This run uses the ASAP7 PDK with modified .lib files. The gates' delay, capacitance and power values were changed, so the results differ from those of the original ASAP7. The other PDK files (.lef, .gds, wire RC) are unchanged.

<file path="src/rtl/xm23_pkg.sv">
`default_nettype none
// ============================================================================
//  Module      : xm23_pkg
//  Description : Shared types and constants for the XM23 instruction path.
//                word_t / addr_t are the 16-bit instruction word and byte
//                address; fetch_entry_t pairs a fetched word with its PC.
//  Revision    : 1.0  initial release
// ============================================================================
package xm23_pkg;

   typedef logic [15:0] word_t;
   typedef logic [15:0] addr_t;

   // Byte distance between consecutive instructions.
   localparam addr_t INST_BYTES = 16'd2;

   typedef struct packed {
      word_t inst;
      addr_t pc;
   } fetch_entry_t;

endpackage : xm23_pkg
`default_nettype wire

</file>
<file path="src/rtl/fetch_queue.sv">
`default_nettype none
// ============================================================================
//  Module      : fetch_queue
//  Description : Two-entry instruction FIFO of fetch_entry_t. The head always
//                lives in slot 0, so head outputs are plain register reads.
//  Ports       : clock, reset        - clock, synchronous active-high reset
//                clear_i             - drop all entries (synchronous)
//                push_i, push_*_i    - append {inst, pc} at the tail
//                pop_i               - remove the head
//                head_*_o            - head entry contents
//                count_o             - number of valid entries (0..2)
//  Revision    : 1.0  initial release
// ============================================================================
module fetch_queue
   import xm23_pkg::*;
(
   input  logic        clock,
   input  logic        reset,
   input  logic        clear_i,
   input  logic        push_i,
   input  logic [15:0] push_inst_i,
   input  logic [15:0] push_pc_i,
   input  logic        pop_i,
   output logic [15:0] head_inst_o,
   output logic [15:0] head_pc_o,
   output logic [1:0]  count_o
);

   fetch_entry_t entry0_q, entry0_d;
   fetch_entry_t entry1_q, entry1_d;
   logic [1:0]   count_q, count_d;

   logic         w_pop;
   logic         w_push;
   logic [1:0]   w_slot;
   fetch_entry_t w_new;

   // Guard against popping empty or pushing full; the producer's issue
   // rule already guarantees neither happens.
   assign w_pop  = pop_i && (count_q != 2'd0);
   assign w_push = push_i && ((count_q != 2'd2) || w_pop);
   // Tail slot after this cycle's pop has shifted the queue forward.
   assign w_slot = count_q - {1'b0, w_pop};
   assign w_new  = '{inst: push_inst_i, pc: push_pc_i};

   always_comb begin
      entry0_d = entry0_q;
      entry1_d = entry1_q;
      count_d  = count_q;
      if (clear_i) begin
         count_d = 2'd0;
      end else begin
         if (w_pop) begin
            entry0_d = entry1_q;
         end
         if (w_push) begin
            if (w_slot == 2'd0) begin
               entry0_d = w_new;
            end else begin
               entry1_d = w_new;
            end
         end
         count_d = count_q + {1'b0, w_push} - {1'b0, w_pop};
      end
   end

   always_ff @(posedge clock) begin
      if (reset) begin
         entry0_q <= '0;
         entry1_q <= '0;
         count_q  <= 2'd0;
      end else begin
         entry0_q <= entry0_d;
         entry1_q <= entry1_d;
         count_q  <= count_d;
      end
   end

   assign head_inst_o = entry0_q.inst;
   assign head_pc_o   = entry0_q.pc;
   assign count_o     = count_q;

endmodule : fetch_queue
`default_nettype wire

</file>
<file path="src/rtl/fetch_stage.sv">
`default_nettype none
// ============================================================================
//  Module      : fetch_stage
//  Description : XM23 instruction fetch. Holds the PC, issues one read per
//                cycle to a 1-cycle-latency instruction memory whenever the
//                queue plus the outstanding read leave room, and hands words
//                to decode over a valid/ready handshake. redirect flushes the
//                queue, drops any returning word and reloads the PC.
//  Ports       : clock, reset            - clock, synchronous active-high reset
//                imem_addr/imem_rd       - read request (addr bit 0 always 0)
//                imem_data               - read data, one cycle after imem_rd
//                redirect/redirect_pc    - flush and new fetch address
//                inst/inst_pc/inst_valid - queue head towards decode
//                inst_ready              - decode accepts the head
//  Revision    : 1.0  initial release
// ============================================================================
module fetch_stage
   import xm23_pkg::*;
#(
   parameter addr_t RESET_PC  = 16'h0000,
   parameter int    BUF_DEPTH = 2          // only 2 is supported
)
(
   input  logic        clock,
   input  logic        reset,
   output logic [15:0] imem_addr,
   output logic        imem_rd,
   input  logic [15:0] imem_data,
   input  logic        redirect,
   input  logic [15:0] redirect_pc,
   output logic [15:0] inst,
   output logic [15:0] inst_pc,
   output logic        inst_valid,
   input  logic        inst_ready
);

   localparam addr_t      c_PC_MASK  = 16'hFFFE;
   localparam addr_t      c_RESET_PC = RESET_PC & c_PC_MASK;
   localparam logic [1:0] c_DEPTH    = BUF_DEPTH[1:0];

   addr_t      pc_q, pc_d;
   logic       inflight_q, inflight_d;
   addr_t      inflight_pc_q, inflight_pc_d;
   // Squashes a late return after a redirect. With a 1-cycle memory the
   // redirect cycle itself drops the return, so this never becomes 1; it is
   // kept so a deeper memory only needs the set condition added.
   logic       squash_q, squash_d;

   logic [1:0] w_count;
   logic [1:0] w_occupancy;
   logic       w_pop;
   logic       w_push;
   logic       w_issue;

   assign inst_valid  = (w_count != 2'd0);
   assign w_pop       = inst_valid & inst_ready;
   // Queued words plus the word still in the memory pipe.
   assign w_occupancy = w_count + {1'b0, inflight_q};
   // A pop this cycle frees a slot for the word that returns next cycle,
   // so a full stage may still issue and no bubble appears.
   assign w_issue     = !reset && !redirect &&
                        ((w_occupancy < c_DEPTH) ||
                         ((w_occupancy == c_DEPTH) && w_pop));
   assign w_push      = inflight_q && !squash_q && !redirect;

   always_comb begin
      pc_d          = pc_q;
      inflight_d    = 1'b0;
      inflight_pc_d = inflight_pc_q;
      squash_d      = squash_q;
      if (redirect) begin
         pc_d     = redirect_pc & c_PC_MASK;
         squash_d = 1'b0;
      end else if (w_issue) begin
         inflight_pc_d = pc_q;
         pc_d          = pc_q + INST_BYTES;
         inflight_d    = 1'b1;
      end
   end

   always_ff @(posedge clock) begin
      if (reset) begin
         pc_q          <= c_RESET_PC;
         inflight_q    <= 1'b0;
         inflight_pc_q <= '0;
         squash_q      <= 1'b0;
      end else begin
         pc_q          <= pc_d;
         inflight_q    <= inflight_d;
         inflight_pc_q <= inflight_pc_d;
         squash_q      <= squash_d;
      end
   end

   fetch_queue u_queue (
      .clock       (clock),
      .reset       (reset),
      .clear_i     (redirect),
      .push_i      (w_push),
      .push_inst_i (imem_data),
      .push_pc_i   (inflight_pc_q),
      .pop_i       (w_pop),
      .head_inst_o (inst),
      .head_pc_o   (inst_pc),
      .count_o     (w_count)
   );

   assign imem_addr = pc_q;
   assign imem_rd   = w_issue;

endmodule : fetch_stage
`default_nettype wire

</file>
<file path="config.mk">
export PLATFORM = asap7
export DESIGN_NAME = fetch_stage
export DESIGN_NICKNAME = d
export VERILOG_FILES = /design/src/rtl/xm23_pkg.sv /design/src/rtl/fetch_queue.sv /design/src/rtl/fetch_stage.sv
export SDC_FILE = /design/constraint.sdc
export NUM_CORES = 1
export LEC_CHECK = 0
export ABC_AREA = 1
export CAP_MARGIN = 20
export CORE_UTILIZATION = 63
export CORNER = TC
export CTS_CLUSTER_DIAMETER = 10
export DETAILED_ROUTE_END_ITERATION = 7
export DONT_BUFFER_PORTS = 1
export GPL_TIMING_DRIVEN = 0
export PLACE_DENSITY = 0.84
export SLEW_MARGIN = 20
export SYNTH_ARGS = -nofsm -noshare
export SYNTH_HDL_FRONTEND = slang
export SYNTH_SLANG_ARGS = --single-unit
export TC_NLDM_LIB_FILES = /design/modified/asap7sc7p5t_AO_RVT_TT_nldm_211120.lib /design/modified/asap7sc7p5t_INVBUF_RVT_TT_nldm_220122.lib /design/modified/asap7sc7p5t_OA_RVT_TT_nldm_211120.lib /design/modified/asap7sc7p5t_SIMPLE_RVT_TT_nldm_211120.lib /design/modified/asap7sc7p5t_SEQ_RVT_TT_nldm_220123.lib
</file>
<file path="constraint.sdc">
# times in ps, capacitances in fF
create_clock -name clock -period 340 [get_ports clock]
set_clock_uncertainty 10 [all_clocks]
set_input_delay 17 -clock clock [delete_from_list [all_inputs] [get_ports clock]]
set_output_delay 17 -clock clock [all_outputs]
set_load 2 [all_outputs]
</file>
<file path="asap7_excerpts/config.mk">
# From asap7/config.mk (excerpt)
# A value set with ?= is a default, which the design's own settings replace.
export DONT_USE_CELLS          = *x1p*_ASAP7* *xp*_ASAP7*
export DONT_USE_CELLS          += SDF* ICG*
export MIN_ROUTING_LAYER       ?= M2
export MIN_CLK_ROUTING_LAYER   ?= M4
export MAX_ROUTING_LAYER       ?= M7
</file>
<file path="asap7_excerpts/tech.lef">
# From asap7/lef/asap7_tech_1x_201209.lef (excerpt)
LAYER M1
  TYPE ROUTING ;
  DIRECTION VERTICAL ;
  PITCH 0.036 ;
  WIDTH 0.018 ;
END M1
LAYER M2
  TYPE ROUTING ;
  DIRECTION HORIZONTAL ;
  WIDTH 0.018 ;
  PITCH 0.045 0.036 ;
END M2
LAYER M3
  TYPE ROUTING ;
  DIRECTION VERTICAL ;
  PITCH 0.036 ;
  WIDTH 0.018 ;
END M3
LAYER M4
  TYPE ROUTING ;
  DIRECTION HORIZONTAL ;
  PITCH 0.048 ;
  WIDTH 0.024 ;
END M4
LAYER M5
  TYPE ROUTING ;
  DIRECTION VERTICAL ;
  PITCH 0.048 ;
  WIDTH 0.024 ;
END M5
LAYER M6
  TYPE ROUTING ;
  DIRECTION HORIZONTAL ;
  PITCH 0.064 ;
  WIDTH 0.032 ;
END M6
LAYER M7
  TYPE ROUTING ;
  DIRECTION VERTICAL ;
  PITCH 0.064 ;
  WIDTH 0.032 ;
  TYPE ROUTING ;
  DIRECTION VERTICAL ;
END M7
# From asap7/lef/asap7sc7p5t_28_R_1x_220121a.lef (excerpt)
SITE asap7sc7p5t
  CLASS CORE ;
  SIZE 0.054 BY 0.270 ;
END asap7sc7p5t
</file>
<file path="asap7_excerpts/setRC.tcl">
# From asap7/setRC.tcl (excerpt)
# Resistance in kohm and capacitance in fF, per um of wire. Final timing uses extracted values instead.
set_layer_rc -layer M2 -resistance 4.62311E-02 -capacitance 1.84542E-01
set_layer_rc -layer M3 -resistance 3.63251E-02 -capacitance 1.53955E-01
set_layer_rc -layer M4 -resistance 2.03083E-02 -capacitance 1.89434E-01
set_layer_rc -layer M5 -resistance 1.93005E-02 -capacitance 1.71593E-01
set_layer_rc -layer M6 -resistance 1.18619E-02 -capacitance 1.76146E-01
set_layer_rc -layer M7 -resistance 1.25311E-02 -capacitance 1.47030E-01
set_wire_rc -signal -resistance 3.23151E-02 -capacitance 1.73323E-01
set_wire_rc -clock -resistance 5.13971E-02 -capacitance 1.44549E-01
</file>
<file path="asap7_excerpts/modified/cells.lib">
/* modified .lib: these are not the original PDK's values */
/* Excerpt of the modified library that the flow read. It holds, for a selection of cell families,
   the type with the most instances after synthesis of the first run. It also covers part of the
   worst setup path after layout of the first run. Delay tables are given for some arcs of that
   path, cut to the rows and columns near its slews and loads. Of an arc's conditions, only those
   that set its delay on the path are kept. Further tables are examples, with their first few index
   points only. Units and nominal conditions, the same in each file, are given once. Everything else
   is left out. */
/* /design/modified/asap7sc7p5t_AO_RVT_TT_nldm_211120.lib (modified) */
library (asap7sc7p5t_AO_RVT_TT_nldm_211120) {
  delay_model : table_lookup;
  capacitive_load_unit (1,ff);
  leakage_power_unit : "1pW";
  time_unit : "1ps";
  voltage_unit : "1V";
  input_threshold_pct_fall : 50;
  input_threshold_pct_rise : 50;
  nom_voltage : 0.7;
  output_threshold_pct_fall : 50;
  output_threshold_pct_rise : 50;
  slew_lower_threshold_pct_fall : 10;
  slew_lower_threshold_pct_rise : 10;
  slew_upper_threshold_pct_fall : 90;
  slew_upper_threshold_pct_rise : 90;
  lu_table_template (delay_template_7x7_x1) {
    variable_1 : input_net_transition;
    variable_2 : total_output_net_capacitance;
  }
  power_lut_template (power_template_7x7_x1) {
    variable_1 : input_transition_time;
    variable_2 : total_output_net_capacitance;
  }
  cell (AO21x1_ASAP7_75t_R) {
    area : 0.08748;
    pin (Y) {
      direction : output;
      function : "(A1 * A2) + (B)";
      timing () {
        related_pin : "A1";
        timing_sense : positive_unate;
        timing_type : combinational;
        cell_fall (delay_template_7x7_x1) {
          index_1 ("10, 20");
          index_2 ("0.72, 1.44, 2.88");
          values ( \
            "22.2269, 25.4207, 30.953", \
            "25.6487, 28.8301, 34.3656" \
          );
        }
      }
    }
    pin (A1) {
      direction : input;
      capacitance : 0.500422;
    }
    pin (A2) {
      direction : input;
      capacitance : 0.513018;
    }
    pin (B) {
      direction : input;
      capacitance : 0.513663;
    }
  }
  cell (AOI21x1_ASAP7_75t_R) {
    area : 0.11664;
    leakage_power () {
      value : 119.341;
    }
    pin (Y) {
      direction : output;
      function : "(!A1 * !B) + (!A2 * !B)";
      timing () {
        related_pin : "A2";
        timing_sense : negative_unate;
        timing_type : combinational;
        cell_rise (delay_template_7x7_x1) {
          index_1 ("20, 40, 80");
          index_2 ("0.72, 1.44");
          values ( \
            "14.8221, 18.0282", \
            "18.5602, 22.4239", \
            "23.8583, 28.6821" \
          );
        }
      }
      internal_power () {
        related_pin : "B";
        when : "(!A1 * !A2)";
        rise_power (power_template_7x7_x1) {
          index_1 ("5, 10, 20");
          index_2 ("0.36, 0.72");
          values ( \
            "0.268876, 0.27306", \
            "0.262787, 0.26799", \
            "0.262509, 0.262444" \
          );
        }
      }
    }
    pin (A1) {
      direction : input;
      capacitance : 1.00127;
    }
    pin (A2) {
      direction : input;
      capacitance : 0.86696;
    }
    pin (B) {
      direction : input;
      capacitance : 1.02093;
    }
  }
}
/* /design/modified/asap7sc7p5t_INVBUF_RVT_TT_nldm_220122.lib (modified) */
library (asap7sc7p5t_INVBUF_RVT_TT_nldm_211120) {
  lu_table_template (delay_template_7x7_x1) {
    variable_1 : input_net_transition;
    variable_2 : total_output_net_capacitance;
  }
  power_lut_template (power_template_7x7_x1) {
    variable_1 : input_transition_time;
    variable_2 : total_output_net_capacitance;
  }
  cell (BUFx2_ASAP7_75t_R) {
    area : 0.0729;
    leakage_power () {
      value : 181.447;
    }
    pin (Y) {
      direction : output;
      function : "A";
      timing () {
        related_pin : "A";
        timing_sense : positive_unate;
        timing_type : combinational;
        cell_fall (delay_template_7x7_x1) {
          index_1 ("20, 40");
          index_2 ("11.52, 23.04, 46.08");
          values ( \
            "47.6477, 69.1483, 111.968", \
            "55.2027, 76.6077, 119.32" \
          );
        }
      }
    }
    pin (A) {
      direction : input;
      capacitance : 0.614421;
    }
  }
  cell (INVx1_ASAP7_75t_R) {
    area : 0.04374;
    leakage_power () {
      value : 63.4369;
    }
    pin (Y) {
      direction : output;
      function : "!A";
      internal_power () {
        related_pin : "A";
        rise_power (power_template_7x7_x1) {
          index_1 ("5, 10, 20");
          index_2 ("0.72, 1.44, 2.88");
          values ( \
            "0.0753771, 0.0773493, 0.0786817", \
            "0.0720669, 0.0739276, 0.0744973", \
            "0.0709063, 0.0720824, 0.0744205" \
          );
        }
      }
    }
    pin (A) {
      direction : input;
      capacitance : 0.787309;
    }
  }
  cell (INVx2_ASAP7_75t_R) {
    area : 0.05832;
    pin (Y) {
      direction : output;
      function : "!A";
      timing () {
        related_pin : "A";
        timing_sense : negative_unate;
        timing_type : combinational;
        cell_fall (delay_template_7x7_x1) {
          index_1 ("5, 10, 20, 40");
          index_2 ("1.44, 2.88");
          values ( \
            "6.52579, 9.25864", \
            "8.33309, 11.2169", \
            "10.9384, 14.7942", \
            "14.3638, 19.6932" \
          );
        }
      }
    }
    pin (A) {
      direction : input;
      capacitance : 1.51487;
    }
  }
}
/* /design/modified/asap7sc7p5t_OA_RVT_TT_nldm_211120.lib (modified) */
library (asap7sc7p5t_OA_RVT_TT_nldm_211120) {
  lu_table_template (delay_template_7x7_x1) {
    variable_1 : input_net_transition;
    variable_2 : total_output_net_capacitance;
  }
  cell (OA21x2_ASAP7_75t_R) {
    area : 0.10206;
    leakage_power () {
      value : 346.753;
    }
    pin (Y) {
      direction : output;
      function : "(A1 * B) + (A2 * B)";
      timing () {
        related_pin : "B";
        timing_sense : positive_unate;
        timing_type : combinational;
        when : "(A1 * !A2)";
        cell_rise (delay_template_7x7_x1) {
          index_1 ("20, 40, 80");
          index_2 ("1.44, 2.88, 5.76");
          values ( \
            "33.3068, 38.1513, 46.5747", \
            "38.6697, 43.5731, 52.0703", \
            "46.7184, 51.7552, 60.3478" \
          );
        }
      }
    }
    pin (A1) {
      direction : input;
      capacitance : 0.682261;
    }
    pin (A2) {
      direction : input;
      capacitance : 0.719416;
    }
    pin (B) {
      direction : input;
      capacitance : 0.704364;
    }
  }
}
/* /design/modified/asap7sc7p5t_SIMPLE_RVT_TT_nldm_211120.lib (modified) */
library (asap7sc7p5t_SIMPLE_RVT_TT_nldm_211120) {
  lu_table_template (delay_template_7x7_x1) {
    variable_1 : input_net_transition;
    variable_2 : total_output_net_capacitance;
  }
  cell (AND2x2_ASAP7_75t_R) {
    area : 0.08748;
    leakage_power () {
      value : 251.64;
    }
    pin (Y) {
      direction : output;
      function : "(A * B)";
      timing () {
        related_pin : "A";
        timing_sense : positive_unate;
        timing_type : combinational;
        cell_fall (delay_template_7x7_x1) {
          index_1 ("20, 40, 80");
          index_2 ("5.76, 11.52");
          values ( \
            "32.1181, 41.3763", \
            "38.5611, 47.838", \
            "48.4862, 57.8839" \
          );
        }
      }
    }
    pin (A) {
      direction : input;
      capacitance : 0.41566;
    }
    pin (B) {
      direction : input;
      capacitance : 0.452637;
    }
  }
  cell (NAND2x1_ASAP7_75t_R) {
    area : 0.08748;
    leakage_power () {
      value : 166.049;
    }
    pin (Y) {
      direction : output;
      function : "(!A) + (!B)";
      timing () {
        related_pin : "A";
        timing_sense : negative_unate;
        timing_type : combinational;
        cell_rise (delay_template_7x7_x1) {
          index_1 ("5, 10");
          index_2 ("0.72, 1.44");
          values ( \
            "12.9714, 16.6766", \
            "15.1156, 18.9425" \
          );
        }
      }
    }
    pin (A) {
      direction : input;
      capacitance : 1.0694;
    }
    pin (B) {
      direction : input;
      capacitance : 1.06956;
    }
  }
  cell (NOR2x1_ASAP7_75t_R) {
    area : 0.08748;
    leakage_power () {
      value : 119.812;
    }
    pin (Y) {
      direction : output;
      function : "(!A * !B)";
      timing () {
        related_pin : "A";
        timing_sense : negative_unate;
        timing_type : combinational;
        cell_rise (delay_template_7x7_x1) {
          index_1 ("5, 10, 20");
          index_2 ("0.72, 1.44");
          values ( \
            "8.64141, 11.2537", \
            "10.0414, 12.6743", \
            "12.2642, 15.1939" \
          );
        }
      }
    }
    pin (A) {
      direction : input;
      capacitance : 1.00136;
    }
    pin (B) {
      direction : input;
      capacitance : 1.01718;
    }
  }
  cell (TIELOx1_ASAP7_75t_R) {
    area : 0.04374;
    leakage_power () {
      value : 1.65559;
    }
    pin (L) {
      direction : output;
      function : "0";
    }
  }
  cell (XOR2x2_ASAP7_75t_R) {
    area : 0.16038;
    leakage_power () {
      value : 337.406;
    }
    pin (Y) {
      direction : output;
      function : "(A * !B) + (!A * B)";
      timing () {
        related_pin : "A";
        timing_sense : positive_unate;
        timing_type : combinational;
        when : "!B";
        cell_rise (delay_template_7x7_x1) {
          index_1 ("5, 10, 20");
          index_2 ("1.44, 2.88");
          values ( \
            "23.5173, 27.5057", \
            "24.7488, 28.7345", \
            "27.0324, 30.9995" \
          );
        }
      }
    }
    pin (A) {
      direction : input;
      capacitance : 0.985296;
    }
    pin (B) {
      direction : input;
      capacitance : 1.04007;
    }
  }
}
/* /design/modified/asap7sc7p5t_SEQ_RVT_TT_nldm_220123.lib (modified) */
library (asap7sc7p5t_SEQ_RVT_TT_nldm_220123) {
  lu_table_template (delay_template_7x7) {
    variable_1 : input_net_transition;
    variable_2 : total_output_net_capacitance;
  }
  power_lut_template (passive_power_template_7x1) {
    variable_1 : input_transition_time;
  }
  cell (DFFHQNx1_ASAP7_75t_R) {
    area : 0.2916;
    leakage_power () {
      value : 418.121;
    }
    pin (QN) {
      direction : output;
      function : "IQN";
      timing () {
        related_pin : "CLK";
        timing_sense : non_unate;
        timing_type : rising_edge;
        cell_rise (delay_template_7x7) {
          index_1 ("20, 40, 80");
          index_2 ("1.44, 2.88");
          values ( \
            "60.1544, 68.5678", \
            "65.8815, 74.301", \
            "73.7552, 82.1799" \
          );
        }
      }
    }
    pin (CLK) {
      direction : input;
      capacitance : 0.617157;
      internal_power () {
        when : "(!D * !QN)";
        fall_power (passive_power_template_7x1) {
          index_1 ("5, 10, 20");
          values ( \
            "0.631221, 0.627446, 0.620957" \
          );
        }
      }
    }
    pin (D) {
      direction : input;
      capacitance : 0.726469;
    }
    ff (IQN,IQNN) {
      clocked_on : "CLK";
      next_state : "!D";
    }
  }
}
</file>
The following results are with the modified .lib, not the original.
# Cells and area after synthesis of the first run, for the excerpt's cell types

Cells by type:

| library cell     | number | area (µm²) |
|---|---|---|
| INVx1            | 134    | 5.861 |
| AOI21x1          | 103    | 12.014 |
| DFFHQNx1         | 96     | 27.994 |
| AND2x2           | 48     | 4.199 |
| NOR2x1           | 47     | 4.112 |
| OA21x2           | 37     | 3.776 |
| NAND2x1          | 28     | 2.449 |
| BUFx2            | 23     | 1.677 |
| AO21x1           | 7      | 0.612 |
| XOR2x2           | 6      | 0.962 |
| INVx2            | 3      | 0.175 |
| TIELOx1          | 1      | 0.044 |
| other types (17) | 80     | 12.583 |
| all cells        | 613    | 76.458 |

# Cell delays on the worst setup path of the routed design of the first run

Loads are pin plus wire capacitance. Wire resistance can move a delay away from a plain table lookup.

Path type: register -> register
Launch clock arrival: 80.4 ps

Arcs:

| library cell | timing arc | edge in and out | input wire delay (ps) | slew at the input (ps) | fanout | load (fF) | arc delay (ps) |
|---|---|---|---|---|---|---|---|
| DFFHQNx1     | CLK to QN  | rise to rise    | 0.0                   | 36.2                   | 1      | 1.49      | 65.0 |
| BUFx6f       | A to Y     | rise to rise    | 0.1                   | 26.6                   | 4      | 4.32      | 25.6 |
| BUFx3        | A to Y     | rise to rise    | 0.3                   | 12.9                   | 3      | 4.12      | 25.2 |
| INVx2        | A to Y     | rise to fall    | 0.5                   | 19.2                   | 3      | 2.38      | 13.1 |
| AO21x1       | A1 to Y    | fall to fall    | 0.1                   | 14.5                   | 2      | 2.69      | 31.6 |
| AND2x2       | A to Y     | fall to fall    | 0.2                   | 24.7                   | 8      | 7.10      | 34.8 |
| BUFx2        | A to Y     | fall to fall    | 2.1                   | 29.9                   | 10     | 12.45     | 51.5 |
| AOI21x1      | A2 to Y    | fall to rise    | 3.6                   | 57.7                   | 1      | 0.89      | 21.9 |
| OA21x2       | B to Y     | rise to rise    | 0.1                   | 27.6                   | 1      | 0.94      | 33.6 |

Arrival time: 389.9 ps
Data required time: 396.2 ps
Path slack: 6.4 ps

The following results are with the modified .lib, not the original.
==> flow_results.org, run 1 <==
** Cells and area
- The area growth from synthesis to layout is 19.2%.
- The net count of the finished layout is 801.
- Final Util :: 77.0%
- Filler Cell Count :: 527
- Number of diodes added for antenna fixing :: 0
- Fraction of layout instances using a drive strength above 1 :: 38.1%

** Clock network
- TritonCTS clock tree :: done
- Clock tree synthesis inserted a total of 9 buffers.
- Clock net sink count :: 96
- Clock-pin slew was measured on the worst setup and hold paths at 37 ps.
- Root Buffer Master :: BUFx4_ASAP7_75t_R
- Clk Latency, worst-skew pair :: 80 ps
- Clock tree buffer depth :: 2
- The clock tree synthesis step divided the H-tree into 3 levels.

** Logic synthesis
- Averaged over all synthesized cells, the footprint is 0.125 um2.
- In the post-synthesis netlist, the cell with the most instances is INVx1_ASAP7_75t_R.
- Of all flip-flops after synthesis, the portion carrying an async set or reset was 0%.
- Of all cell types, the one taking the most synthesized area is DFFHQNx1_ASAP7_75t_R.
- Proportion of synthesized chip area in sequential cells :: 36.6%
- Ranked by total cell area, the synthesized netlist is headed by DFFHQNx1_ASAP7_75t_R, AOI21x1_ASAP7_75t_R, INVx1_ASAP7_75t_R, AND2x2_ASAP7_75t_R, NOR2x1_ASAP7_75t_R.
- Counting distinct cell types in the post-synthesis netlist gives 29.
- Number of standard cells after synthesis :: 613
- For this run, the number of Yosys warnings is 1.
- Summed over its instances, the top area cell type makes up 36.6% of the synthesized netlist area.
- Total standard cell area after synthesis :: 76.5 um2
- Number of flip-flops and latches in the synthesized netlist :: 96
- Top cell types by occurrence after synthesis :: INVx1_ASAP7_75t_R, AOI21x1_ASAP7_75t_R, DFFHQNx1_ASAP7_75t_R, AND2x2_ASAP7_75t_R, NOR2x1_ASAP7_75t_R
- The most used flip-flop cell after synthesis is DFFHQNx1_ASAP7_75t_R.
- Net count after synthesis :: 649

** Timing
- After layout, the worst path uses 98.1% of the clock period.
- Relative max-transition margin :: 76.0%
- Unrepaired setup endpoints after global routing :: true
- For the pin with the worst max-slew slack, the measured transition is 76.9 ps.
- Final Hold Fails :: 0
- The count of final max-slew check failures was 0.
- Based on the critical path, the design can be clocked at up to 3000 MHz.
- Setup violations remaining at the end of the flow were counted as 0.
- The smallest clock period supported by the final layout is computed as 334 ps.

** Power and ir drop
- Proportion of power drawn by combinational gates :: 17.2%
- Sequential cells burn 56.4% of the power.
- VDD sags by at most 4.49 mV.
- Pwr per Cell Area :: 7690 nW/um2
- Sw frac :: 30.9%
- The clock network burns 26.4% of the power.
- Power comes to 0.700 mW.
- Standby leakage power :: 120 nW
- Net switching power :: 0.217 mW
- Internal power comes to 0.484 mW.

** Worst hold path
- Classification of the worst-slack hold path :: input pin to flip-flop

** Drt
- Detail-routed net length per standard cell :: 1.89 um
- The count of nets left with antenna violations once routing finished came out at 0.
- For this run, design rule violations remaining after detail routing come to 0.
- Total wire length after detailed routing :: 1600 um
- First-iteration detailed-routing DRC count :: 73
- The first TritonRoute pass finished after 4 iterations.
- After detailed routing, the number of vias per cell comes to 6.69.
- Summing over every cut layer, the via total after detailed routing is 5681.

** Worst setup path
- STA classifies the critical path startpoint as a flip-flop.
- At the worst endpoint, the required time is 396 ps.
- At the worst endpoint, the arrival time is 390 ps.
- The worst setup path is captured at a flip-flop.
- Critical path fanouts, max :: 10
- The critical path in this run is classified as flip-flop to flip-flop.

** Global route
- Via count of the first global-routing pass :: 5458
- Entering global routing, the biggest net connects 15 pins.
- Global routing finished with a remaining overflow of 0.
- The first global-routing pass estimated 2560 um of wire.
- Overall track demand over capacity in global routing :: 11.8%

** Floorplan
- After floorplanning, the core was divided into 40 placement rows.
- The core region is 118 um2.
- Measured along the x axis, the die boundary spans 13.0 um.
- The initial utilization of the core area, before any placement, comes to 64.6%.
- Pin placement for this block handled 86 I/O pins.
- Overall die area :: 169 um2
- The die is 13.0 um tall.

** Placed design
- DP HPWL :: 1080 um
- Routability-driven placement finished with a final weighted congestion of 0.578.
- Input/output buffers :: 0

** Status
- Outcome :: completed

** Job
- Max cap viols :: 0
## area by class of cell
type | instances | area (um2) | area share (%)
buffer | 36 | 4.05 | 4.45
inverter | 138 | 6.14 | 6.73
clock inverter | 4 | 0.233 | 0.256
sequential | 96 | 28.0 | 30.7
multi-input combinational | 342 | 38.5 | 42.3
tie | 1 | 0.0437 | 0.0480
tap | 80 | 2.33 | 2.56
clock buffer | 11 | 1.15 | 1.26
timing repair buffer | 141 | 10.7 | 11.7
## registers in the layout (all words and copies together), names as in the netlist
| name | flops |
|---|---|
| imem_addr | 15 |
| inflight_pc_q | 15 |
| inflight_q | 1 |
| u_queue.count_o | 2 |
| u_queue.entry1_q | 31 |
| u_queue.head_inst_o | 16 |
| u_queue.head_pc_o | 16 |
## path summary, 6_finish.rpt
kind                             from                      to  slack [ps]  cells past startpoint
setup reg to reg   u_queue.count_o[0]    u_queue.entry1_q[14]           6                      8
setup / recovery   u_queue.count_o[0]    u_queue.entry1_q[14]           6                      8
hold reg to reg   u_queue.entry1_q[5]    u_queue.head_pc_o[5]          49                      1
hold / removal           imem_data[5]  u_queue.head_inst_o[5]           3                      6
## layer usage
layer	vias up	routed length, um	GRT usage [%]	share of wire, %
M1	2226	-	-	-
M2	3051	596	26.0	37
M3	340	812	24.5	51
M4	64	133	2.94	8.3
M5	0	58	3.98	3.6
M6	0	0	0	0
M7	-	0	0	0
## critical path: stages, from the launching register on
cell and delay, ps:
DFFHQNx1_ASAP7_75t_R 65, BUFx6f_ASAP7_75t_R 26, BUFx3_ASAP7_75t_R 25, INVx2_ASAP7_75t_R 13
AO21x1_ASAP7_75t_R 32, AND2x2_ASAP7_75t_R 35, BUFx2_ASAP7_75t_R 52, AOI21x1_ASAP7_75t_R 22
OA21x2_ASAP7_75t_R 34
## power by group through the flow
stage	combinational (mW)	sequential (mW)	clock, mW
after floorplan	0.0808	0.409	0
after global placement	0.0887	0.411	0
after detailed placement	0.0902	0.411	0
after CTS	0.116	0.395	0.185
after global routing	0.126	0.396	0.193
final	0.120	0.395	0.185
## stage by stage
step                      TNS, ps  cell area, um2  worst slack [ps]  hold slack [ps]  std cells
after global placement          0            78.8              15.8             16.6        693
after CTS                       0            90.3              1.98            0.159        844
after floorplan                 0            76.5              44.9             16.2        613
after global routing        -1.18            91.1             -1.18             1.41        849
final                           0            91.1              6.38             2.94        849
after detailed placement        0            78.8              13.0             18.0        693
## logic make-up (layout without fill, tap and decap cells)
| kind of cell | after synthesis | after routing | share of synthesized area (%) |
|---|---|---|---|
| AO/OA/AOI/OAI | 191 | 191 | 31.0 |
| XOR/XNOR | 7 | 7 | 1.47 |
| buffers and inverters | 174 | 330 | 12.9 |
| flip-flops | 96 | 96 | 36.6 |
| other | 1 | 1 | 0.0572 |
| AND/OR/NAND/NOR | 144 | 144 | 17.9 |
## cells in the final DEF, fill, tap and decap left out, drive strengths merged, types with 2 or more instances in the layout
cell type,n
AOI21,103
OA21,37
XOR2,6
AOI211,20
AND3,4
NOR3,11
AOI221,6
AOI22,16
DFFHQN,96
AO21,7
AND2,49
NAND2,29
NOR2,49
BUF,188
INV,142
OAI21,2
## what timing repair did
action / in CTS / in global routing
setup buffers: 5 / 4
endpoints found under the setup margin: 1 / 27
gates resized for setup: 2 / 12
hold buffers: 131 / 0
cloned: 0 / 1
hold endpoints to repair: 67 / 0
(Power assumes the default switching activity.)
==> run 2: changes to the inputs <==
- CELL_PAD_IN_SITES_DETAIL_PLACEMENT: unset -> 0
- CELL_PAD_IN_SITES_GLOBAL_PLACEMENT: unset -> 1
- CORE_UTILIZATION: 63 -> 50
- PLACE_DENSITY: 0.84 -> 0.85
The following results are with the modified .lib, not the original.
==> run 2 against run 1 <==
Global-route usage decreased by 2.2 points; sequential share of layout area fell by 0.31 points; non-clock buffer count grew 8; utilization shrank 15 points; worst hold slack worse by 0.30 ps; cell count increased by 2.2%; sequential cell count unchanged; via count decreased by 3.9%; critical path depth rose by 2; clock-buffer cell count rose by 1; combinational power barely moved; sequential power barely moved; critical endpoint is now u_queue.head_inst_o[0]; largest cell class unchanged; largest power group unchanged.
==> flow_results.org, run 2 (synthesized netlist as in run 1, its figures left out) <==
** Status
- The run finished with clean final reports.

** Placed design
- The area of placed instances came to 79.1 um2 (+0.37%).
- The routability-driven placement congestion ratio came to 0.535 (-7.5%).
- The port buffer count came to 0 (unchanged).
- DP HPWL :: 1100 um (+1.9%)

** Global route
- Via count of the first global-routing pass :: 5301 (-2.9%)
- Maximum number of pins on one net before global-route repair :: 17 (+2)
- The leftover overflow at the end of global routing was 0 (unchanged).
- The global router's overall resource usage came to 9.60% (-2.2 points).
- The wire length of the first global-routing pass was 2550 um (-0.20%).

** Power and ir drop
- The highest ir drop seen on vdd came to 2.64 mV (-41%).
- The combinational share of power was 15.8% (-1.4 points).
- The net switching fraction of the power is 31.0% (+0.075 points).
- Fraction of power consumed by the clock network :: 31.2% (+4.8 points)
- Standby leakage power :: 121 nW (+0.73%)
- The proportion of power drawn by flip-flops and latches was 53.0% (-3.4 points).
- The power dissipated by switching net loads was 0.231 mW (+6.5%).
- Cell-internal power :: 0.513 mW (+6.1%)
- Pwr per Cell Area :: 8080 nW/um2 (+5.2%)

** Cells and area
- Fraction of layout instances using a drive strength above 1 :: 38.8% (+0.72 points)
- The final-stage net count was 809 (+1.0%).
- Leaving out fill and tap cells, the most frequent cells in the layout are BUFx2_ASAP7_75t_R, INVx1_ASAP7_75t_R, AOI21x1_ASAP7_75t_R.
- The final core utilization came to 61.5% (-15 points).
- The antenna cell count came to 0 (unchanged).
- Most common library cell in the layout ignoring fill and taps :: BUFx2_ASAP7_75t_R
- Largest register by flop count :: u_queue.entry1_q
- Design Area, Final :: 92.1 um2 (+1.0%)
- Flip-flop count of the largest register after layout :: 31 (unchanged)
- Area overhead of the layout relative to synthesis :: 20.4%

** Worst hold path
- Hold path startpoint :: redirect
- The path with the worst hold slack has its endpoint at imem_addr[1].
- The path class of the tightest hold or removal check is input pin to flip-flop.
- The count of cells along the worst hold path is 6 (unchanged).

** Timing
- The count of final max-slew check failures was 0 (unchanged).
- Relative max-transition margin :: 76.4% (+0.43 points)
- The setup violation total in the final timing report came to 0 (unchanged).
- The actual slew at the worst max-slew pin is 75.5 ps (-1.39 ps).
- Final Hold Fails :: 0 (unchanged)
- Min cycle time layout :: 329 ps (-4.98 ps)
- Setup repair after global routing left no endpoint under its margin.
- The final setup TNS is 0 ps (unchanged).
- The share of the cycle needed by the critical path after routing came to 96.7% (-1.5 points).
- Highest clock rate :: 3040 MHz (+1.5%)

** Drt
- The count of routing violations after the opening detailed-route iteration was 32 (-56%).
- The routed wirelength normalized by instance count was 1.79 um (-4.8%).
- The number of remaining DRC errors came to 0 (unchanged).
- The number of iterations in the first detailed-routing pass was 3 (-1).
- Post-route antenna net violation count :: 0 (unchanged)
- The total wire length is 1560 um (-2.7%).
- Post-DR vias/cell :: 6.29 (-6.0%)
- Via count of the routed design :: 5461 (-3.9%)

** Worst setup path
- STA classifies the critical path startpoint as a flip-flop.
- The required time at the worst-slack endpoint came to 394 ps (-2 ps).
- Critical path fanouts, max :: 10 (unchanged)
- Sequence of cells on the critical path :: BUFx6f, INVx2, AO21x1, NOR2x2, INVx3, AND2x4, BUFx4f, AOI21x1, BUFx2, AOI21x1
- The kind of cell with the highest combined delay along the critical path is buffers and inverters.
- By startpoint and endpoint, the worst setup path is classified as flip-flop to flip-flop.
- The buffer and inverter count on the worst path was 5 (+1).
- Largest stage delay on the critical path :: 64 ps (about the same)
- The worst-case reg-to-reg path depth is 10 (+2).
- Minimum setup slack among reg-to-reg paths :: 11 ps (+5 ps)
- Reg2Reg Launch Point :: u_queue.count_o[0]
- By instance count, the cell type seen most on the critical path is AOI21x1_ASAP7_75t_R.
- The worst register-to-register path ends at u_queue.head_inst_o[0].
- Endpoint arrival time on the critical path :: 383 ps (-7 ps)
- Standard cell with the maximum stage delay on the critical path :: DFFHQNx1_ASAP7_75t_R
- STA classifies the critical path endpoint as a flip-flop.

** Floorplan
- The initial core utilization was 51.1% (-13 points).
- Number of I/O pins :: 86 (unchanged)
- Std-Cell Core Area :: 150 um2 (+26%)
- The die area is 206 um2 (+22%).
- Die span in x :: 14.4 um (+10%)
- Count of standard-cell rows :: 45 (+13%)
- The y dimension of the die came to 14.4 um (+10%).

** Clock network
- The clock transition at the register clock pins on the worst setup and hold paths after CTS is 40 ps (+2 ps).
- TritonCTS built the clock tree.
- The insertion delay of the later-clocked pin in the worst-skew pair came to 81 ps (about the same).
- Num CTS Buffers :: 9 (unchanged)
- Clock tree synthesis selected as its root buffer the cell BUFx4_ASAP7_75t_R.
- Clock net sink count :: 96 (unchanged)
- CTS H-Tree Depth :: 3 (unchanged)
- The clock tree buffer depth was 2 (unchanged).

** Job
- Max cap viols :: 0 (unchanged)
-- run 2: cell count changes in the layout (fill, tap and decap cells not counted) --
cell                 delta
BUFx2_ASAP7_75t_R      +13
BUFx6f_ASAP7_75t_R      -4
BUFx12f_ASAP7_75t_R     -1
BUFx16f_ASAP7_75t_R     +2
BUFx12_ASAP7_75t_R      -1
INVx2_ASAP7_75t_R       -3
INVx3_ASAP7_75t_R       +1
INVx6_ASAP7_75t_R       +2
-- run 2: area by class of cell --
class                   count  area (um2)
multi-input cells         342        38.5
fillers                   766        57.5
inverters                 138        6.12
tie cells                   1      0.0437
flip-flops and latches     96        28.0
well taps                  90        2.62
plain buffers              34        3.54
clock buffers              12        1.68
clock inverters             4       0.379
repair buffers            151        11.2
-- run 2: power groups by stage --
stage | clock (mW) | sequential [mW] | combinational (mW)
finish | 0.232 | 0.394 | 0.117
global route | 0.243 | 0.395 | 0.124
CTS | 0.234 | 0.394 | 0.118
detailed placement | 0 | 0.411 | 0.0906
global placement | 0 | 0.411 | 0.0894
floorplan | 0 | 0.409 | 0.0808
-- run 2: what timing repair did --
| action | CTS | global route |
|---|---|---|
| setup endpoints to repair | 1 | 10 |
| hold buffers | 145 | 0 |
| endpoints found under the hold margin | 71 | 0 |
| gates resized for setup | 2 | 4 |
| setup buffers | 4 | 2 |
| cloned | 0 | 0 |
| pin swaps | 0 | 2 |
-- run 2: per-layer routing --
layer	GRT usage, %	wire, um	vias up
M5	3.33	61	0
M4	2.34	113	60
M7	0	0	-
M6	0	0	0
M2	22.2	639	2893
M3	18.9	743	265
M1	-	-	2243
-- run 2: how the worst max path moves through the flow --
stage | slack [ps] | to | depth (start not counted) | from
3_3_place_gp | 8 | u_queue.head_inst_o[14] | 8 | u_queue.count_o[1]
4_1_cts | 7 | imem_rd | 6 | u_queue.count_o[0]
3_5_place_dp | 8 | u_queue.head_inst_o[14] | 8 | u_queue.count_o[1]
2_1_floorplan | 45 | u_queue.head_inst_o[10] | 8 | u_queue.count_o[1]
6_report | 11 | u_queue.head_inst_o[0] | 10 | u_queue.count_o[0]
5_1_grt | 2 | u_queue.head_inst_o[0] | 10 | u_queue.count_o[0]
-- run 2: worst reg2reg max path, stage delays in order, from the launching register on --
cell and delay (ps):
DFFHQNx1_ASAP7_75t_R 64, BUFx6f_ASAP7_75t_R 29, INVx2_ASAP7_75t_R 14, AO21x1_ASAP7_75t_R 29, NOR2x2_ASAP7_75t_R 22, INVx3_ASAP7_75t_R 27, AND2x4_ASAP7_75t_R 32, BUFx4f_ASAP7_75t_R 36
AOI21x1_ASAP7_75t_R 14, BUFx2_ASAP7_75t_R 24, AOI21x1_ASAP7_75t_R 14
-- run 2: through the flow --
stage	worst slack [ps]	instances	hold slack [ps]	total power, mW
after floorplan	44.9	613	16.2	0.490
after global placement	8.08	703	16.6	0.501
after detailed placement	7.89	703	17.6	0.502
after CTS	6.58	868	0.335	0.747
after global routing	1.85	868	0.340	0.763
final	11.4	868	2.64	0.744
==> run 3: changes to the inputs <==
--- a/constraint.sdc
+++ b/constraint.sdc
@@ -4,3 +4,3 @@
 set_input_delay 17 -clock clock [delete_from_list [all_inputs] [get_ports clock]]
 set_output_delay 17 -clock clock [all_outputs]
-set_load 2 [all_outputs]
+set_load 10 [all_outputs]
The following results are with the modified .lib, not the original.
==> run 3 against run 2 <==
Critical path type is now flip-flop to output port; sequential power hardly changed; via count grew 0.68%; wire length rose by 0.58%; critical path depth decreased by 5; global-route usage is the same.
==> flow_results.org, run 3 (synthesized netlist as in run 1, its figures left out) <==
** Worst hold path
- The worst hold path begins at redirect.
- Cell depth of the worst min-delay path :: 6 (unchanged)
- Worst hold endpoint :: imem_addr[1]
- The min-delay analysis places its worst path in the category input pin to flip-flop.

** Drt
- Total wire length after detailed routing :: 1570 um (+0.58%)
- Post-DR vias/cell :: 6.32 (+0.45%)
- Remaining design rule violation count :: 0 (unchanged)
- The number of iterations in the first detailed-routing pass is 3 (unchanged).
- Via count of the routed design :: 5498 (+0.68%)
- Post-route antenna net violation count :: 0 (unchanged)
- The routed wirelength normalized by instance count was 1.80 um (+0.35%).
- First-iteration detailed-routing DRC count :: 47 (+47%)

** Cells and area
- More flip-flops sit in one register than any other, and that register is u_queue.entry1_q.
- Commonest cells after routing, fill and taps aside :: BUFx2_ASAP7_75t_R, INVx1_ASAP7_75t_R, AOI21x1_ASAP7_75t_R
- Fraction of layout instances using a drive strength above 1 :: 39.0% (+0.16 points)
- The flip-flop count of the largest register after layout is 31 (unchanged).
- The antenna cell count is 0 (unchanged).
- Area overhead of the layout relative to synthesis :: 20.7%
- The count of non-filler cells in the finished layout was 870 (+0.23%).
- The final-stage net count was 811 (+0.25%).
- Design Area, Final :: 92.3 um2 (+0.21%)
- The library cell used most frequently in the layout, excluding fill and tap cells, is BUFx2_ASAP7_75t_R.

** Worst setup path
- The required time at the worst-slack endpoint is 313 ps (-81 ps).
- On the critical path, the stage with the largest delay is an instance of DFFHQNx1_ASAP7_75t_R.
- STA classifies the critical path startpoint as a flip-flop.
- The arrival time of the worst setup path is 304 ps (-79 ps).
- The register-to-register setup slack came to 9 ps (-2 ps).
- Grouping stages by cell kind, the critical path spends the most delay in flip-flops.
- The buffer and inverter count on the worst path is 2 (-3).
- Worst flop-to-flop path endpoint :: imem_addr[14]
- The worst-case reg-to-reg path depth came to 9 (-1).
- The largest driver fanout on the critical path was 6 (-4).
- Sequence of cells on the critical path :: BUFx6f, XNOR2x2, NAND2x2, AOI21x1, BUFx12f
- The critical path is of the flip-flop to output port type.
- The count of cell instances traversed by the critical path came to 5 (-5).
- Largest stage delay on the critical path :: 65 ps (about the same)
- The worst setup path is captured at an output port.
- Reg2Reg Launch Point :: u_queue.count_o[0]

** Clock network
- TritonCTS built the clock tree.
- Root Buffer Master :: BUFx4_ASAP7_75t_R
- The number of levels in the clock H-tree is 3 (unchanged).
- The clock net sink count was 96 (unchanged).
- The insertion delay of the later-clocked pin in the worst-skew pair came to 81 ps (about the same).
- Clock tree buffer depth :: 2 (unchanged)
- The clock transition at the register clock pins on the worst setup and hold paths after CTS was 39 ps (about the same).
- The clock buffer count from CTS came to 9 (unchanged).

** Timing
- The actual slew at the worst max-slew pin is 139 ps (+63.5 ps).
- Setup repair after global routing could not meet its margin everywhere.
- Final Max Tran Viols :: 0 (unchanged)
- Final hold slack :: 3.10 ps (+0.459 ps)
- Post-layout worst setup margin :: 9.23 ps (-2.12 ps)
- The final-report hold violation count was 0 (unchanged).
- The final setup TNS came to 0 ps (unchanged).
- The headroom to the max-slew limit came to 56.6% (-20 points).
- The maximum frequency from static timing analysis is 3020 MHz (-0.64%).
- The share of the cycle needed by the critical path after routing is 97.3% (+0.62 points).
- Final-report setup violation count :: 0 (unchanged)
- The minimum clock period after layout is 331 ps (+2.12 ps).

** Placed design
- The area of placed instances is 79.1 um2 (unchanged).
- The port buffer count is 0 (unchanged).
- The routability-driven placement congestion ratio came to 0.535 (unchanged).
- DP HPWL :: 1100 um (unchanged)
- Placed instance count :: 703 (unchanged)
- Place WS :: 7.89 ps (unchanged)

** Floorplan
- Count of standard-cell rows :: 45 (unchanged)
- The die area is 206 um2 (unchanged).
- Number of I/O pins :: 86 (unchanged)
- Overall die height :: 14.4 um (unchanged)
- Std-Cell Core Area :: 150 um2 (unchanged)
- The initial core utilization is 51.1% (unchanged).
- Die span in x :: 14.4 um (unchanged)

** Global route
- The maximum number of pins on one net before global-route repair is 17 (unchanged).
- Via count of the first global-routing pass :: 5301 (unchanged)
- First-pass GRT wire length :: 2550 um (unchanged)
- Grt total ovfl :: 0 (unchanged)
- Overall track demand over capacity in global routing :: 9.60% (unchanged)

** Status
- Outcome :: completed

** Power and ir drop
- Pwr per Cell Area :: 8360 nW/um2 (+3.5%)
- The static leakage was 121 nW (+0.30%).
- Highest ir drop seen on vdd :: 2.65 mV (+0.16%)

** Job
- Max cap viols :: 0 (unchanged)
==> run 3: cell types whose count changed in the layout (fill, tap and decap cells not counted) <==
cell / previous run / this run
BUFx4_ASAP7_75t_R: 9 / 10
BUFx3_ASAP7_75t_R: 10 / 11
==> run 3: per-layer routing <==
layer / track usage, % / wire length, um / share of wire (%)
M2: 22.2 / 648 / 41
M3: 18.9 / 741 / 47
M4: 2.34 / 118 / 7.5
M5: 3.33 / 59 / 3.8
M6: 0 / 0 / 0
M7: 0 / 0 / 0
==> run 3: how the worst max path moves through the flow <==
stage / from / to / slack [ps]
global placement: u_queue.count_o[1] / u_queue.head_inst_o[14] / 8
detailed placement: u_queue.count_o[1] / u_queue.head_inst_o[14] / 8
floorplan: u_queue.count_o[1] / u_queue.head_inst_o[10] / 45
finish: u_queue.count_o[0] / imem_rd / 9
global route: u_queue.count_o[0] / imem_rd / -3
CTS: u_queue.count_o[0] / imem_rd / 2
==> run 3: timing repair <==
item	4_1_cts	5_1_grt
cloned	0	1
setup buffers	4	3
endpoints found under the hold margin	71	0
hold buffers	145	0
pin swaps	0	2
resized for setup	2	4
setup endpoints to repair	1	13
==> run 3: through the flow <==
stage                     total power [mW]  util [%]
after floorplan                      0.516         -
after global placement               0.527      52.9
after detailed placement             0.528      52.9
after CTS                            0.773      61.6
after global routing                 0.790      61.7
final                                0.772      61.7
==> run 3: area by class of cell <==
| class | count | area, um2 |
|---|---|---|
| fillers | 769 | 57.3 |
| multi-input cells | 342 | 38.5 |
| flip-flops and latches | 96 | 28.0 |
| repair buffers | 153 | 11.3 |
| inverters | 138 | 6.12 |
| plain buffers | 34 | 3.54 |
| well taps | 90 | 2.62 |
| clock buffers | 12 | 1.68 |
| clock inverters | 4 | 0.379 |
| tie cells | 1 | 0.0437 |
==> run 3: report_power, final <==
part           switching, mW  leakage [nW]  total, mW  internal, mW
registers             0.0129          38.7      0.394         0.382
logic                 0.0964          78.8      0.145        0.0482
clock network          0.148          3.54      0.233        0.0843
==> run 3: tightest hold or removal path, cell delays in order <==
cell and delay (ps):
BUFx2_ASAP7_75t_R 23, NOR2x1_ASAP7_75t_R 15, AOI21x1_ASAP7_75t_R 10, BUFx2_ASAP7_75t_R 20, AOI211x1_ASAP7_75t_R 9, BUFx2_ASAP7_75t_R 21
